`config.mk`:
```
export PLATFORM = asap7
export DESIGN_NAME = anita_multi_buffer_handler
export DESIGN_NICKNAME = d
export VERILOG_FILES = /design/src/rtl/anita_multi_buffer_handler.sv
export SDC_FILE = /design/constraint.sdc
export NUM_CORES = 1
export LEC_CHECK = 0
export ABC_AREA = 1
export BUFFER_PORTS_ARGS = -buffer_cell BUFx2_ASAP7_75t_R
export CELL_PAD_IN_SITES_DETAIL_PLACEMENT = 1
export CELL_PAD_IN_SITES_GLOBAL_PLACEMENT = 2
export CORE_ASPECT_RATIO = 0.5
export CORE_MARGIN = 2.5
export CORE_UTILIZATION = 39
export CORNER = TC
export CTS_CLUSTER_SIZE = 14
export DETAILED_ROUTE_END_ITERATION = 8
export GPL_ROUTABILITY_DRIVEN = 0
export GPL_TIMING_DRIVEN = 1
export PLACE_DENSITY = 0.95
export SLEW_MARGIN = 20
export SYNTH_ARGS = -nofsm -noshare
export SYNTH_HDL_FRONTEND = slang
export SYNTH_SLANG_ARGS = --single-unit
```
`constraint.sdc`:
```
# times in ps, capacitances in fF
create_clock -name clk250_i -period 530 [get_ports clk250_i]
set_clock_uncertainty 15 [all_clocks]
set_input_delay 53 -clock clk250_i [delete_from_list [all_inputs] [get_ports clk250_i]]
set_output_delay 53 -clock clk250_i [all_outputs]
set_load 2 [all_outputs]
```
`src/rtl/anita_multi_buffer_handler.sv`:
```
// anita_multi_buffer_handler
//   Purpose : Allocates one of NUM_BUF SURF hold buffers round-robin per accepted
//             trigger, holds it, issues a delayed digitize command and keeps the
//             buffer busy until readout clears it.
//   Latency : HOLD/dead one cycle after the trigger cycle; digitize_o HOLD_DELAY
//             cycles after HOLD rises; dead_o falls HOLDOFF+1 cycles after digitize.
//   Backpressure: dead_o high (engine busy or all buffers busy) drops triggers.
//   Ports   : clk250_i/rst_n_i clock and async active-low reset; disable_i,
//             trig_en_i, trig_i trigger inputs; clear_i/clear_buffer_i buffer
//             release; HOLD_o/buffer_status_o busy bits; digitize_o,
//             digitize_buffer_o, digitize_source_o digitize command; dead_o;
//             dropped_count_o lost-trigger counter.
//   Option  : define ANITA_BUF_DROP_COUNT_EN to build the saturating drop counter;
//             otherwise dropped_count_o is tied to zero.
module anita_multi_buffer_handler #(
  parameter int NUM_BUF    = 4,
  parameter int NUM_TRIG   = 4,
  parameter int HOLD_DELAY = 8,
  parameter int HOLDOFF    = 16,
  parameter int BUF_W      = $clog2(NUM_BUF)
) (
  input  logic                clk250_i,
  input  logic                rst_n_i,
  input  logic                disable_i,
  input  logic [NUM_TRIG-1:0] trig_en_i,
  input  logic [NUM_TRIG-1:0] trig_i,
  input  logic                clear_i,
  input  logic [BUF_W-1:0]    clear_buffer_i,
  output logic [NUM_BUF-1:0]  HOLD_o,
  output logic                digitize_o,
  output logic [BUF_W-1:0]    digitize_buffer_o,
  output logic [NUM_TRIG-1:0] digitize_source_o,
  output logic [NUM_BUF-1:0]  buffer_status_o,
  output logic                dead_o,
  output logic [15:0]         dropped_count_o
);

  typedef enum logic [1:0] {
    S_IDLE      = 2'd0,
    S_HOLD_WAIT = 2'd1,
    S_DIGITIZE  = 2'd2,
    S_HOLDOFF   = 2'd3
  } state_t;

  // Counters reload with N-1 so that each timed state lasts exactly N cycles.
  localparam logic [7:0] HOLD_DELAY_M1 = 8'(HOLD_DELAY - 1);
  localparam logic [7:0] HOLDOFF_M1    = 8'(HOLDOFF - 1);

  state_t               state_q, state_d;
  logic [7:0]           cnt_q, cnt_d;
  logic [NUM_BUF-1:0]   busy_q, busy_d;
  logic [NUM_BUF-1:0]   issued_q, issued_d;
  logic [BUF_W-1:0]     ptr_q, ptr_d;
  logic [BUF_W-1:0]     dig_buf_q, dig_buf_d;
  logic [NUM_TRIG-1:0]  dig_src_q, dig_src_d;
  logic                 dig_q, dig_d;

  logic [NUM_TRIG-1:0]  trig_eff;
  logic                 trig_any;
  logic                 dead;
  logic                 accept;
  logic                 clr_ok;
  logic                 free_found;
  logic [BUF_W-1:0]     free_idx;
  logic [BUF_W-1:0]     cand;

  assign trig_eff = disable_i ? '0 : (trig_i & trig_en_i);
  assign trig_any = |trig_eff;

  // Round-robin search: first non-busy buffer at or above ptr_q, wrapping.
  // NUM_BUF is a power of two, so BUF_W-bit addition wraps naturally.
  always_comb begin
    free_found = 1'b0;
    free_idx   = '0;
    cand       = '0;
    for (int i = 0; i < NUM_BUF; i++) begin
      cand = ptr_q + BUF_W'(i);
      if (!free_found && !busy_q[cand]) begin
        free_found = 1'b1;
        free_idx   = cand;
      end
    end
  end

  // FSM: state register
  always_ff @(posedge clk250_i or negedge rst_n_i) begin
    if (!rst_n_i) begin
      state_q <= S_IDLE;
      cnt_q   <= '0;
    end else begin
      state_q <= state_d;
      cnt_q   <= cnt_d;
    end
  end

  // FSM: next state and timer
  always_comb begin
    state_d = state_q;
    cnt_d   = cnt_q;
    case (state_q)
      S_IDLE: begin
        if (accept) begin
          state_d = S_HOLD_WAIT;
          cnt_d   = HOLD_DELAY_M1;
        end
      end
      S_HOLD_WAIT: begin
        if (cnt_q == 8'd0) state_d = S_DIGITIZE;
        else               cnt_d   = cnt_q - 8'd1;
      end
      S_DIGITIZE: begin
        if (HOLDOFF == 0) begin
          state_d = S_IDLE;
        end else begin
          state_d = S_HOLDOFF;
          cnt_d   = HOLDOFF_M1;
        end
      end
      S_HOLDOFF: begin
        if (cnt_q == 8'd0) state_d = S_IDLE;
        else               cnt_d   = cnt_q - 8'd1;
      end
      default: begin
        state_d = S_IDLE;
        cnt_d   = '0;
      end
    endcase
  end

  // FSM: outputs decoded from state
  always_comb begin
    dead   = (state_q != S_IDLE) | (&busy_q);
    // Not all busy whenever dead is low, so a free buffer always exists here.
    accept = trig_any & ~dead & free_found;
    dig_d  = (state_d == S_DIGITIZE);
  end

  // Buffer bookkeeping. A buffer can only be released once its digitize
  // command has gone out; clears of idle or still-holding buffers are dropped.
  always_comb begin
    busy_d    = busy_q;
    issued_d  = issued_q;
    ptr_d     = ptr_q;
    dig_buf_d = dig_buf_q;
    dig_src_d = dig_src_q;
    clr_ok    = clear_i & busy_q[clear_buffer_i] & issued_q[clear_buffer_i];

    if (clr_ok) begin
      busy_d[clear_buffer_i]   = 1'b0;
      issued_d[clear_buffer_i] = 1'b0;
    end
    if (state_q == S_DIGITIZE) begin
      issued_d[dig_buf_q] = 1'b1;
    end
    // The allocated buffer was not busy, so it never collides with the clear.
    if (accept) begin
      busy_d[free_idx]   = 1'b1;
      issued_d[free_idx] = 1'b0;
      ptr_d              = free_idx + BUF_W'(1);
      dig_buf_d          = free_idx;
      dig_src_d          = trig_eff;
    end
  end

  always_ff @(posedge clk250_i or negedge rst_n_i) begin
    if (!rst_n_i) begin
      busy_q    <= '0;
      issued_q  <= '0;
      ptr_q     <= '0;
      dig_buf_q <= '0;
      dig_src_q <= '0;
      dig_q     <= 1'b0;
    end else begin
      busy_q    <= busy_d;
      issued_q  <= issued_d;
      ptr_q     <= ptr_d;
      dig_buf_q <= dig_buf_d;
      dig_src_q <= dig_src_d;
      dig_q     <= dig_d;
    end
  end

`ifdef ANITA_BUF_DROP_COUNT_EN
  logic [15:0] drop_q, drop_d;

  always_comb begin
    drop_d = drop_q;
    if (trig_any && dead && (drop_q != 16'hFFFF)) drop_d = drop_q + 16'd1;
  end

  always_ff @(posedge clk250_i or negedge rst_n_i) begin
    if (!rst_n_i) drop_q <= '0;
    else          drop_q <= drop_d;
  end

  assign dropped_count_o = drop_q;
`else
  assign dropped_count_o = 16'd0;
`endif

  assign HOLD_o            = busy_q;
  assign buffer_status_o   = busy_q;
  assign digitize_o        = dig_q;
  assign digitize_buffer_o = dig_buf_q;
  assign digitize_source_o = dig_src_q;
  assign dead_o            = dead;

endmodule

```
* Word-level counts from Yosys, hierarchy flattened
Cells that the tools add are included.
** Operators by class
- $add $sub $neg :: 5
- $lt $le $gt $ge :: 10
- Equal/unequal tests :: 6
- Multiplexer cells :: 39
- Bitwise gates (word level) :: 14
- Reductions and logical operators :: 18
** Operators by type and width (count)
- two-way mux 4 bit :: 6
- one-hot mux 8 bit (3 select lines) :: 1
- < comparator 2 x 3 -> 1 bit (second input constant) :: 7
- AND 4 bit :: 4
- two-way mux 8 bit :: 2
- two-way mux 2 bit :: 7
- two-way mux 1 bit :: 13
- binary-select mux 1 bit (select 2 bit) :: 6
- zero test 8 bit :: 1
- NOT 4 bit :: 2
- OR 4 bit :: 2
- one-hot mux 2 bit (4 select lines) :: 1
- subtractor 8 x 1 -> 8 bit (second input constant) :: 1
- demux 1 bit (select 2 bit) :: 3
- == test 2 bit (second input constant) :: 3
- greater-or-equal comparator 2 x 1 -> 1 bit (second input constant) :: 3
- logical AND 1 bit :: 6
- zero test 1 bit :: 5
- adder 2 x 1 -> 2 bit (second input constant) :: 2
- adder 2 bit (second input constant) :: 2
- AND 1 bit :: 4
- inequality test 2 bit (second input constant) :: 2
- AND reduction 4 bit :: 1
- OR reduction 4 bit :: 1
- other kinds (7) :: 7
** Storage, ports and cells
- Register bits :: 27
- Logic and storage cells :: 100

* Depth between registers and ports, before layout
Gate-level depths: netlist of the first run.
- Depth in word-level cells :: 19
- Depth in mapped cells :: 12

* Least setup slack after synthesis of the first run
No wires, ideal clock.
- Path kind :: reg-to-reg
- Start :: register ptr_q[0]
- End :: register busy_q[2] (netlist: HOLD_o[2])
- Setup time :: 28.2 ps
- Arrival time :: 292.6 ps
- Required time :: 486.8 ps
- Setup slack :: 194.2 ps
- Cell stages (with the launch flop) :: 13
- Clock period less this slack :: 335.8 ps
- Cells stage by stage :: DFFASRHQNx1 > BUFx12f > INVx6 > NAND2x1 > AOI21x1 > NOR2x2 > INVx4 > NOR2x2 > NAND2x2 > OAI21x1 > NOR2x2 > NAND2x2 > OAI21x1
** On the way
- Cells in the longest elaborated chain, start to end :: 18
- Elaborated cells on any way between the ends :: 35
** RTL lines
- start, declared :: RTL line 53 : logic [BUF_W-1:0] ptr_q, ptr_d;
- start signal, assigned :: RTL line 176 : ptr_q <= ptr_d;
- adder 2 x 1 -> 2 bit :: RTL line 77 : cand = ptr_q + BUF_W'(i);
- binary-select mux 1 bit (select 2 bit) :: RTL line 78 : if (!free_found && !busy_q[cand]) begin
- two-way mux 1 bit (implied by the code) :: RTL line 78
- zero test 1 bit :: RTL line 78
- logical AND 1 bit :: RTL line 78
- two-way mux 1 bit :: RTL line 78
- zero test 1 bit :: RTL line 78
- logical AND 1 bit :: RTL line 78
- [3 not listed]
- two-way mux 2 bit :: RTL line 78
- < comparator 2 x 3 -> 1 bit (implied by the code) / greater-or-equal comparator 2 x 1 -> 1 bit (equally long branches) :: RTL line 157 : busy_d[free_idx] = 1'b1;
- logical AND 1 bit (implied by the code) :: RTL line 157
- two-way mux 1 bit (implied by the code) :: RTL line 157
- demux 1 bit (select 2 bit) :: RTL line 157
- OR 4 bit (no source line)
- two-way mux 4 bit (*) :: RTL line 156 : if (accept) begin
- via busy_d[2] :: RTL line 51 : logic [NUM_BUF-1:0] busy_q, busy_d;
- end signal, assigned :: RTL line 174 : busy_q <= busy_d;
- end, declared :: RTL line 51
The timed path passes the listed nets; every way through them passes the cells marked *. The select of a mux whose other input is x is not followed.
A chain may end at the register's enable or synchronous reset.

==> impl_metrics.toml, run 1 <==
[power_and_ir_drop]
p_total_uw = 453.9
p_leak_uw = 0.02215
p_per_area_mw_per_mm2 = 13250
irDropWorstVdd_uv = 2984

[sta]
setup_ws_ps = 95.37
fin_tns_setup_ps = 0
worst_slew_pin_slew_ps = 137.6
whs_ps = 11.41
rsz0062_at_grt = "no"
post-route-period-util_pct = 82.01
hold_violations = 0
finalMaxSlewViolations = 0
post-route-min-period_ps = 434.6
max_slew_margin_pct = 57.00
max_freq_mhz = 2301
setup_viol = 0

[final_layout]
n_antenna_cell = 0
final_layout_size_suffix_gt1_share_pct = 22.95
fin_nets = 307
syn_to_final_growth_pct = 11.80
fill_cells = 507

[worst_setup_path]
reg2reg_to = "issued_q[0]"
worstSetupPathType = "register to output pin"
rr_startpoint = "ptr_q[0]"
endpoint_kind = "output pin"
reg2reg_depth = 8
worst_setup_path_start_kind = "register"
cp_max_fo = 10
r2r_setup_slack_ps = 133
worstPathRequired_ps = 462
arrival_ps = 367

[logic_synthesis]
synthCells = 242
yosysWarningCount = 1
synth_area_um2 = 30.63
synth-main-ff-cell = "DFFASRHQNx1"
synth_cell_types = 31
synth_seq_cells = 27
yosysSeqAreaShare_pct = 33.41
yosys.area.top_type = "DFFASRHQNx1"
synth_area_per_cell_um2 = 0.1266
ys_top_cells_by_area = "DFFASRHQNx1 (33%), OAI21x1 (9.9%), NAND2x1 (8.0%)"
synth_top_area_share_pct = 33.41
synthArstFlopShare_pct = 100.0

[global_route]
top_usage_layer = "M2"
m4_usage_pct = 1.595
gr-usage-m3_pct = 7.631
grt_first_pass_wirelength_mm = 1.006
grt_overflow = 0
use_m2_pct = 8.320
track_usage_pct = 3.891
grt_pass1_vias = 2036
grt_max_degree = 28

[clocking]
cts_max_path_buffers = 2
path_clk_slew_ps = 27
clkLatencyLatePin_ps = 54
cts_tree = "built"
clkSinkCount = 27
h-tree-depth = 1
cts_buffers = 3
clockRootBuffer = "BUFx4"

[route]
antenna_left = 0
remaining_drc_errors = 0
via_count = 2051
routed_via_density = 6.104
drtPass1Iterations = 2
post_drt_wl_per_cell_um = 1.857
drtIter0Drc = 10
routed_wl_um = 624

[die]
num_rows = 22
coreArea_um2 = 74.10
dieHeight_um = 11.27
ios = 46
start_util_pct = 41.34
dieWidth_um = 17.53
dieArea_um2 = 197.5

[placement]
dp_slack_ps = 129.8
port_buffers = 29
hpwlAfterDp_um = 543.2

[status]
status = "finished, final reports clean"

[hold_path]
hp-class = "input port to asynchronous set/reset pin"

[run]
maxCapViolations = 0
==> metal layers <==
| metal | routed length (µm) | vias to the layer above | part of all wire, % |
|---|---|---|---|
| M6 | 0 | 0 | 0 |
| M7 | 0 | - | 0 |
| M5 | 30 | 0 | 4.8 |
| M1 | - | 806 | - |
| M4 | 63 | 22 | 10 |
| M3 | 287 | 93 | 46 |
| M2 | 243 | 1130 | 39 |
==> power breakdown <==
part	switching, µW	leakage [µW]	internal, µW
clock network	17.0	0.000426	12.2
registers	31.0	0.00444	90.0
logic	193	0.0173	111
total	241	0.0221	213
==> worst max path at each step <==
stage / depth (start not counted) / slack, ps / endpoint / startpoint
finish: 7 / 95 / dead_o / ptr_q[0]
CTS: 7 / 96 / dead_o / ptr_q[0]
global placement: 8 / 135 / issued_q[0] / ptr_q[0]
floorplan: 12 / 194 / HOLD_o[2] / ptr_q[0]
global route: 7 / 83 / dead_o / ptr_q[0]
detailed placement: 8 / 130 / issued_q[0] / ptr_q[0]
==> layout by cell type, fill, tap and decap left out <==
cell type    Yosys  routed
INVx1           32      32
BUFx2           23      31
NAND2x1         28      28
DFFASRHQNx1     27      27
TIEHIx1          1      27
OAI21x1         26      26
AOI21x1         19      19
NOR2x1          18      18
TIELOx1          1      16
AND3x1           9       9
NAND3x1          9       9
AND2x2           7       7
NAND2x2          5       5
XOR2x2           4       4
AO21x1           4       4
OA21x2           4       4
AND4x1           4       4
INVx2            3       3
NOR2x2           3       3
AO22x1           3       3
BUFx4            0       3
AND2x4           2       2
XNOR2x2          1       1
XOR2x1           1       1
INVx6            1       1
INVx4            1       1
OR4x1            1       1
OR4x2            1       1
OR2x2            1       1
OR3x1            1       1
==> logic make-up (layout without fill, tap and decap cells) <==
group	Yosys count	count (layout)	share of synthesized area, %
xor gates and xnor gates	6	6	3.189
and+or+nand+nor	89	89	29.80
AOI/OAI and AO/OA	56	56	20.89
other	2	43	0.2856
buffers and inverters	62	71	12.42
DFF	27	27	33.41
==> synth_stat cells (5+ instances only) <==
master	count
AND3x1	9
NOR2x1	18
AOI21x1	19
NAND2x2	5
OAI21x1	26
NAND3x1	9
AND2x2	7
INVx1	32
DFFASRHQNx1	27
NAND2x1	28
BUFx2	23
==> state kept, by name, summed over array words and instances (netlist names) <==
name               flops
HOLD_o                 4
state_q                2
issued_q               4
digitize_buffer_o      2
digitize_o             1
cnt_q                  8
digitize_source_o      4
ptr_q                  2
==> critical path: stages, from the launching register on <==
cell and delay [ps]:
DFFASRHQNx1 120, XOR2x1 51, OAI21x1 30, NAND2x2 26, NOR2x2 21, NAND2x2 16
OAI21x1 19, BUFx2 27
==> metrics by stage <==
step	util (%)	cells	area, µm²
finish	46.22	336	34.25
global route	46.22	336	34.25
CTS	46.22	336	34.25
detailed placement	45.61	331	33.80
global placement	45.61	331	33.80
floorplan	-	283	32.43
==> what timing repair did <==
action,in CTS,in global routing
setup buffers,0,0
endpoints found under the hold margin,3,0
gates resized for setup,0,0
hold buffers,1,0
==> final cells by class <==
class / instances / area (µm²) / area share (%)
flip-flops and latches: 27 / 10.24 / 29.89
multi-input cells: 151 / 16.50 / 48.19
repair buffers: 30 / 2.187 / 6.386
inverters: 37 / 1.779 / 5.194
tie cells: 43 / 1.881 / 5.492
well taps: 44 / 1.283 / 3.746
clock buffers: 4 / 0.3791 / 1.107
Power figures use the tool's default switching activity.
==> inputs of run 2 (changes only) <==
--- a/config.mk
+++ b/config.mk
@@ -11,13 +11,13 @@
 export CELL_PAD_IN_SITES_GLOBAL_PLACEMENT = 2
 export CORE_ASPECT_RATIO = 0.5
 export CORE_MARGIN = 2.5
-export CORE_UTILIZATION = 39
+export CORE_UTILIZATION = 32
 export CORNER = TC
 export CTS_CLUSTER_SIZE = 14
 export DETAILED_ROUTE_END_ITERATION = 8
 export GPL_ROUTABILITY_DRIVEN = 0
 export GPL_TIMING_DRIVEN = 1
-export PLACE_DENSITY = 0.95
+export PLACE_DENSITY = 0.87
 export SLEW_MARGIN = 20
 export SYNTH_ARGS = -nofsm -noshare
 export SYNTH_HDL_FRONTEND = slang
==> constraint.sdc (replaced) <==
# times in ps, capacitances in fF
create_clock -name clk250_i -period 360 [get_ports clk250_i]
set_clock_uncertainty 15 [all_clocks]
set_input_delay 36 -clock clk250_i [delete_from_list [all_inputs] [get_ports clk250_i]]
set_output_delay 36 -clock clk250_i [all_outputs]
set_load 2 [all_outputs]
==> impl_metrics.toml, run 2 (same netlist as run 1, synthesis figures left out) <==
[clocking]
clockRootBuffer = "BUFx4"
h-tree-depth = 1
cts_max_path_buffers = 2
cts_tree = "built"
clkLatencyLatePin_ps = 55
cts_buffers = 3
clkSinkCount = 27
path_clk_slew_ps = 29

[placement]
placed_area_um2 = 34.93
port_buffers = 29
hpwlAfterDp_um = 565.1

[worst_setup_path]
crit_family = "buffers and inverters"
cp_num_cells = 10
worstSetupPathType = "register to output pin"
reg2reg_depth = 10
worst_setup_path_start_kind = "register"
worst-path-buf-inv = 4
arrival_ps = 297
worstPathRequired_ps = 309
cp_cell_sequence = "BUFx6f -> INVx6 -> NAND2x2 -> AOI21x1 -> NOR2x2 -> INVx4 -> NOR2x2 -> NAND2x2 -> OAI21x1 -> BUFx3"
critPathMaxStageDelay_ps = 69
cp_max_fo = 5
crit_path_top_delay_cell = "DFFASRHQNx1"
endpoint_kind = "output pin"

[power_and_ir_drop]
pwr-share-comb_pct = 71.4
p_leak_uw = 0.02541
seq_power_share_pct = 22.5
intPower_uw = 367.5
irDropWorstVdd_uv = 3322
p_clk_share_pct = 6.0
p_per_area_mw_per_mm2 = 20370
switching_share_pct = 50.46
p_sw_uw = 374.4

[final_layout]
largest_reg_flops = 8
syn_to_final_growth_pct = 18.89
fin_nets = 329
most-common-layout-cells = "INVx1 (32), BUFx2 (30), DFFASRHQNx1 (27), TIEHIx1 (27), NAND2x1 (27)"
regMostFlops = "cnt_q"
final_layout_size_suffix_gt1_share_pct = 28.66
final_common_cell = "INVx1"
stdcell_area_um2 = 36.42
n_antenna_cell = 0

[route]
routed_wl_um = 660
remaining_drc_errors = 0
drtIter0Drc = 45
routed_via_density = 5.867
post_drt_wl_per_cell_um = 1.823
antenna_left = 0
drtPass1Iterations = 2
via_count = 2124

[sta]
max_freq_mhz = 2873
worst_slew_pin_slew_ps = 117.6
fin_tns_setup_ps = 0
hold_violations = 0
rsz0062_at_grt = "no"
post-route-period-util_pct = 96.67
post-route-min-period_ps = 348.0
max_slew_margin_pct = 63.25
finalMaxSlewViolations = 0
setup_viol = 0

[status]
status = "finished, final reports clean"

[die]
ios = 46
dieWidth_um = 18.84
dieHeight_um = 11.92
dieArea_um2 = 224.5
num_rows = 24
start_util_pct = 34.33
coreArea_um2 = 89.23

[global_route]
grt_overflow = 0
track_usage_pct = 3.593
grt_max_degree = 28
grt_pass1_vias = 2122
grt_first_pass_wirelength_mm = 1.061

[run]
maxCapViolations = 0

[hold_path]
hp-class = "input port to register"
whs_path_depth = 4
## run 2: stage by stage
step / total power, µW / utilization, % / hold slack, ps / std cells / setup WS, ps
floorplan: 579.7 / - / -0.1627 / 283 / 24.25
global placement: 659.1 / 39.15 / 41.86 / 346 / 27.17
detailed placement: 666.7 / 39.15 / 43.96 / 346 / 22.84
CTS: 718.7 / 39.95 / 2.960 / 354 / 0.5152
global route: 777.1 / 40.82 / 3.498 / 362 / 0.7647
finish: 741.9 / 40.82 / 2.981 / 362 / 11.98
## run 2: metal layers
metal / track usage [%] / routed length [µm] / vias to the layer above
M1: - / - / 851
M2: 7.745 / 267 / 1176
M3: 6.875 / 303 / 76
M4: 1.485 / 54 / 21
M5: 1.319 / 34 / 0
M6: 0 / 0 / 0
M7: 0 / 0 / -
## run 2: path summary, 6_finish.rpt
path                                 startpoint                   end  slack [ps]
max in group asynchronous               rst_n_i              cnt_q[5]         290
max                                    ptr_q[0]                dead_o          12
min reg2reg                digitize_source_o[1]  digitize_source_o[1]          42
min in group asynchronous               rst_n_i           issued_q[2]          11
max reg2reg                            ptr_q[0]  digitize_source_o[3]          16
min                                   trig_i[1]  digitize_source_o[1]           3
## run 2: cell type report
class | instances | area [µm²]
Clock inverter | 1 | 0.08748
Timing Repair Buffer | 52 | 4.170
Tie cell | 43 | 1.881
Sequential cell | 27 | 10.24
Multi-Input combinational cell | 151 | 16.56
Fill cell | 580 | 52.81
Inverter | 37 | 1.779
Clock buffer | 3 | 0.3062
Tap cell | 48 | 1.400
## run 2: power by group through the flow
stage               sequential (µW)  clock, µW  combinational, µW
floorplan                       167          0                413
global placement                169          0                490
detailed placement              170          0                497
CTS                             167       45.9                506
global route                    170       48.0                559
finish                          167       44.8                530
## run 2: worst reg2reg max path, stage delays in order, from the launching register on
cell,delay (ps)
DFFASRHQNx1,67
BUFx6f,27
XOR2x1,32
BUFx3,25
NAND2x1,10
NAND2x1,22
AND3x1,37
AOI21x1,18
NAND2x1,28
BUFx3,28
AO21x1,19
## run 2: timing repair
item | 4_1_cts | 5_1_grt
gates resized for setup | 0 | 3
endpoints found under the hold margin | 27 | 0
pin swaps | 0 | 3
setup endpoints to repair | 1 | 1
gates cloned | 0 | 1
setup buffers | 2 | 7
hold buffers | 2 | 0
==> inputs of run 3 (changes only) <==
--- a/config.mk
+++ b/config.mk
@@ -18,6 +18,7 @@
 export GPL_ROUTABILITY_DRIVEN = 0
 export GPL_TIMING_DRIVEN = 1
 export PLACE_DENSITY = 0.87
+export REMOVE_ABC_BUFFERS = 1
 export SLEW_MARGIN = 20
 export SYNTH_ARGS = -nofsm -noshare
 export SYNTH_HDL_FRONTEND = slang
==> impl_metrics.toml, run 3 (same netlist as run 1, synthesis figures left out) <==
[status]
status = "finished, final reports clean"

[hold_path]
hp-class = "input port to register"

[clocking]
clkLatencyLatePin_ps = 55
clockRootBuffer = "BUFx4"
path_clk_slew_ps = 29
h-tree-depth = 1
cts_max_path_buffers = 2
cts_tree = "built"
cts_buffers = 3
clkSinkCount = 27

[sta]
finalMaxSlewViolations = 0
max_slew_margin_pct = 62.20
hold_violations = 0
worst_slew_pin_slew_ps = 121.0
post-route-period-util_pct = 97.94
setup_viol = 0
post-route-min-period_ps = 352.6
rsz0062_at_grt = "yes"
whs_ps = 2.559
max_freq_mhz = 2836

[worst_setup_path]
crit_path_top_delay_cell = "DFFASRHQNx1"
cp_cell_sequence = "BUFx3 -> XOR2x1 -> OAI21x1 -> NAND2x2 -> NOR2x2 -> NAND2x2 -> OAI21x1 -> BUFx3"
rr_startpoint = "ptr_q[0]"
worstSetupPathType = "register to output pin"
critPathMaxStageDelay_ps = 72
cp-startpoint = "ptr_q[0]"
worst_setup_path_start_kind = "register"
r2r_setup_slack_ps = 12
cp_max_fo = 4
arrival_ps = 302
reg2reg_to = "cnt_q[4]"
endpoint = "dead_o"
reg2reg_depth = 10
endpoint_kind = "output pin"
worstPathRequired_ps = 309

[route]
m2Wirelength_um = 285
drtPass1Iterations = 3
wl_m4_um = 43
post_drt_wl_per_cell_um = 1.868
antenna_left = 0
via_count = 2155
route.m3.wl_um = 320
routed_wl_um = 680
routed_via_density = 5.920
remaining_drc_errors = 0
drtIter0Drc = 32

[global_route]
grt_overflow = 0
track_usage_pct = 3.644
grt_pass1_vias = 2150
grt_max_degree = 28
grt_first_pass_wirelength_mm = 1.069

[die]
dieArea_um2 = 224.5
ios = 46
dieHeight_um = 11.92
dieWidth_um = 18.84
start_util_pct = 34.33
num_rows = 24
coreArea_um2 = 89.23

[final_layout]
fin_nets = 331
final_core_util_pct = 41.27
most-common-layout-cells = "INVx1 (32), BUFx2 (30), DFFASRHQNx1 (27), TIEHIx1 (27)"
n_antenna_cell = 0
syn_to_final_growth_pct = 20.23
final_layout_size_suffix_gt1_share_pct = 29.43
largest_reg_flops = 8
final_common_cell = "INVx1"
regMostFlops = "cnt_q"

[placement]
hpwlAfterDp_um = 569.7
port_buffers = 29

[power_and_ir_drop]
irDropWorstVdd_uv = 5052
p_per_area_mw_per_mm2 = 20600
p_leak_uw = 0.02595
p_total_uw = 758.5

[run]
maxCapViolations = 0
==> run 3: changes by cell type in the layout (fill, tap and decap cells not counted), sizes merged <==
cell	before	now
BUF	55	58
INV	38	37
==> run 3: final cells by class <==
type	instances	area [µm²]
tap	48	1.400
fill	578	52.40
sequential	27	10.24
inverter	37	1.779
clock buffer	4	0.5103
multi-input combinational	151	16.62
timing repair buffer	54	4.403
tie	43	1.881
==> run 3: how the worst min path moves through the flow <==
stage | startpoint | endpoint | depth (start not counted)
after floorplan | rst_n_i | HOLD_o[0] | 0
after global placement | digitize_source_o[0] | digitize_source_o[0] | 1
after detailed placement | digitize_source_o[0] | digitize_source_o[0] | 1
after CTS | trig_i[0] | digitize_source_o[0] | 4
after global routing | trig_i[0] | digitize_source_o[0] | 4
final | trig_i[0] | digitize_source_o[0] | 4
==> run 3: routing by layer <==
metal | global-route usage [%] | vias up | part of all wire, %
M1 | - | 854 | -
M2 | 7.914 | 1196 | 42
M3 | 7.330 | 78 | 47
M4 | 1.144 | 27 | 6.3
M5 | 1.171 | 0 | 4.4
M6 | 0 | 0 | 0
M7 | 0 | - | 0
==> run 3: what timing repair did <==
action                     4_1_cts  5_1_grt
resized for setup                2        2
hold buffers                     2        0
setup buffers                    7        9
setup endpoints to repair        1       15
cloned                           1        0
hold endpoints to repair        27        0
pin swaps                        4        5
==> run 3: worst max-delay path: cells and delay by family (launching register included) <==
kind,cells,cell delay [ps]
DFF,1,72
and+or+nand+nor,3,52
xor gates and xnor gates,1,32
buffers and inverters,2,53
AOI/OAI and AO/OA,2,36
==> run 3: metrics by stage <==
step / setup TNS [ps] / worst slack, ps / instances / cell area [µm²]
6_report: 0 / 7.402 / 364 / 36.83
5_1_grt: -6.372 / -5.032 / 364 / 36.83
4_1_cts: 0 / 1.794 / 355 / 35.93
3_5_place_dp: 0 / 5.275 / 341 / 34.50
3_3_place_gp: 0 / 13.58 / 341 / 34.50
2_1_floorplan: -191.3 / -15.29 / 258 / 30.40
==> run 3: report_power, final <==
group          internal (µW)  switching (µW)
sequential               132            34.1
combinational            223             315
clock                   26.9            27.5
total                    382             376
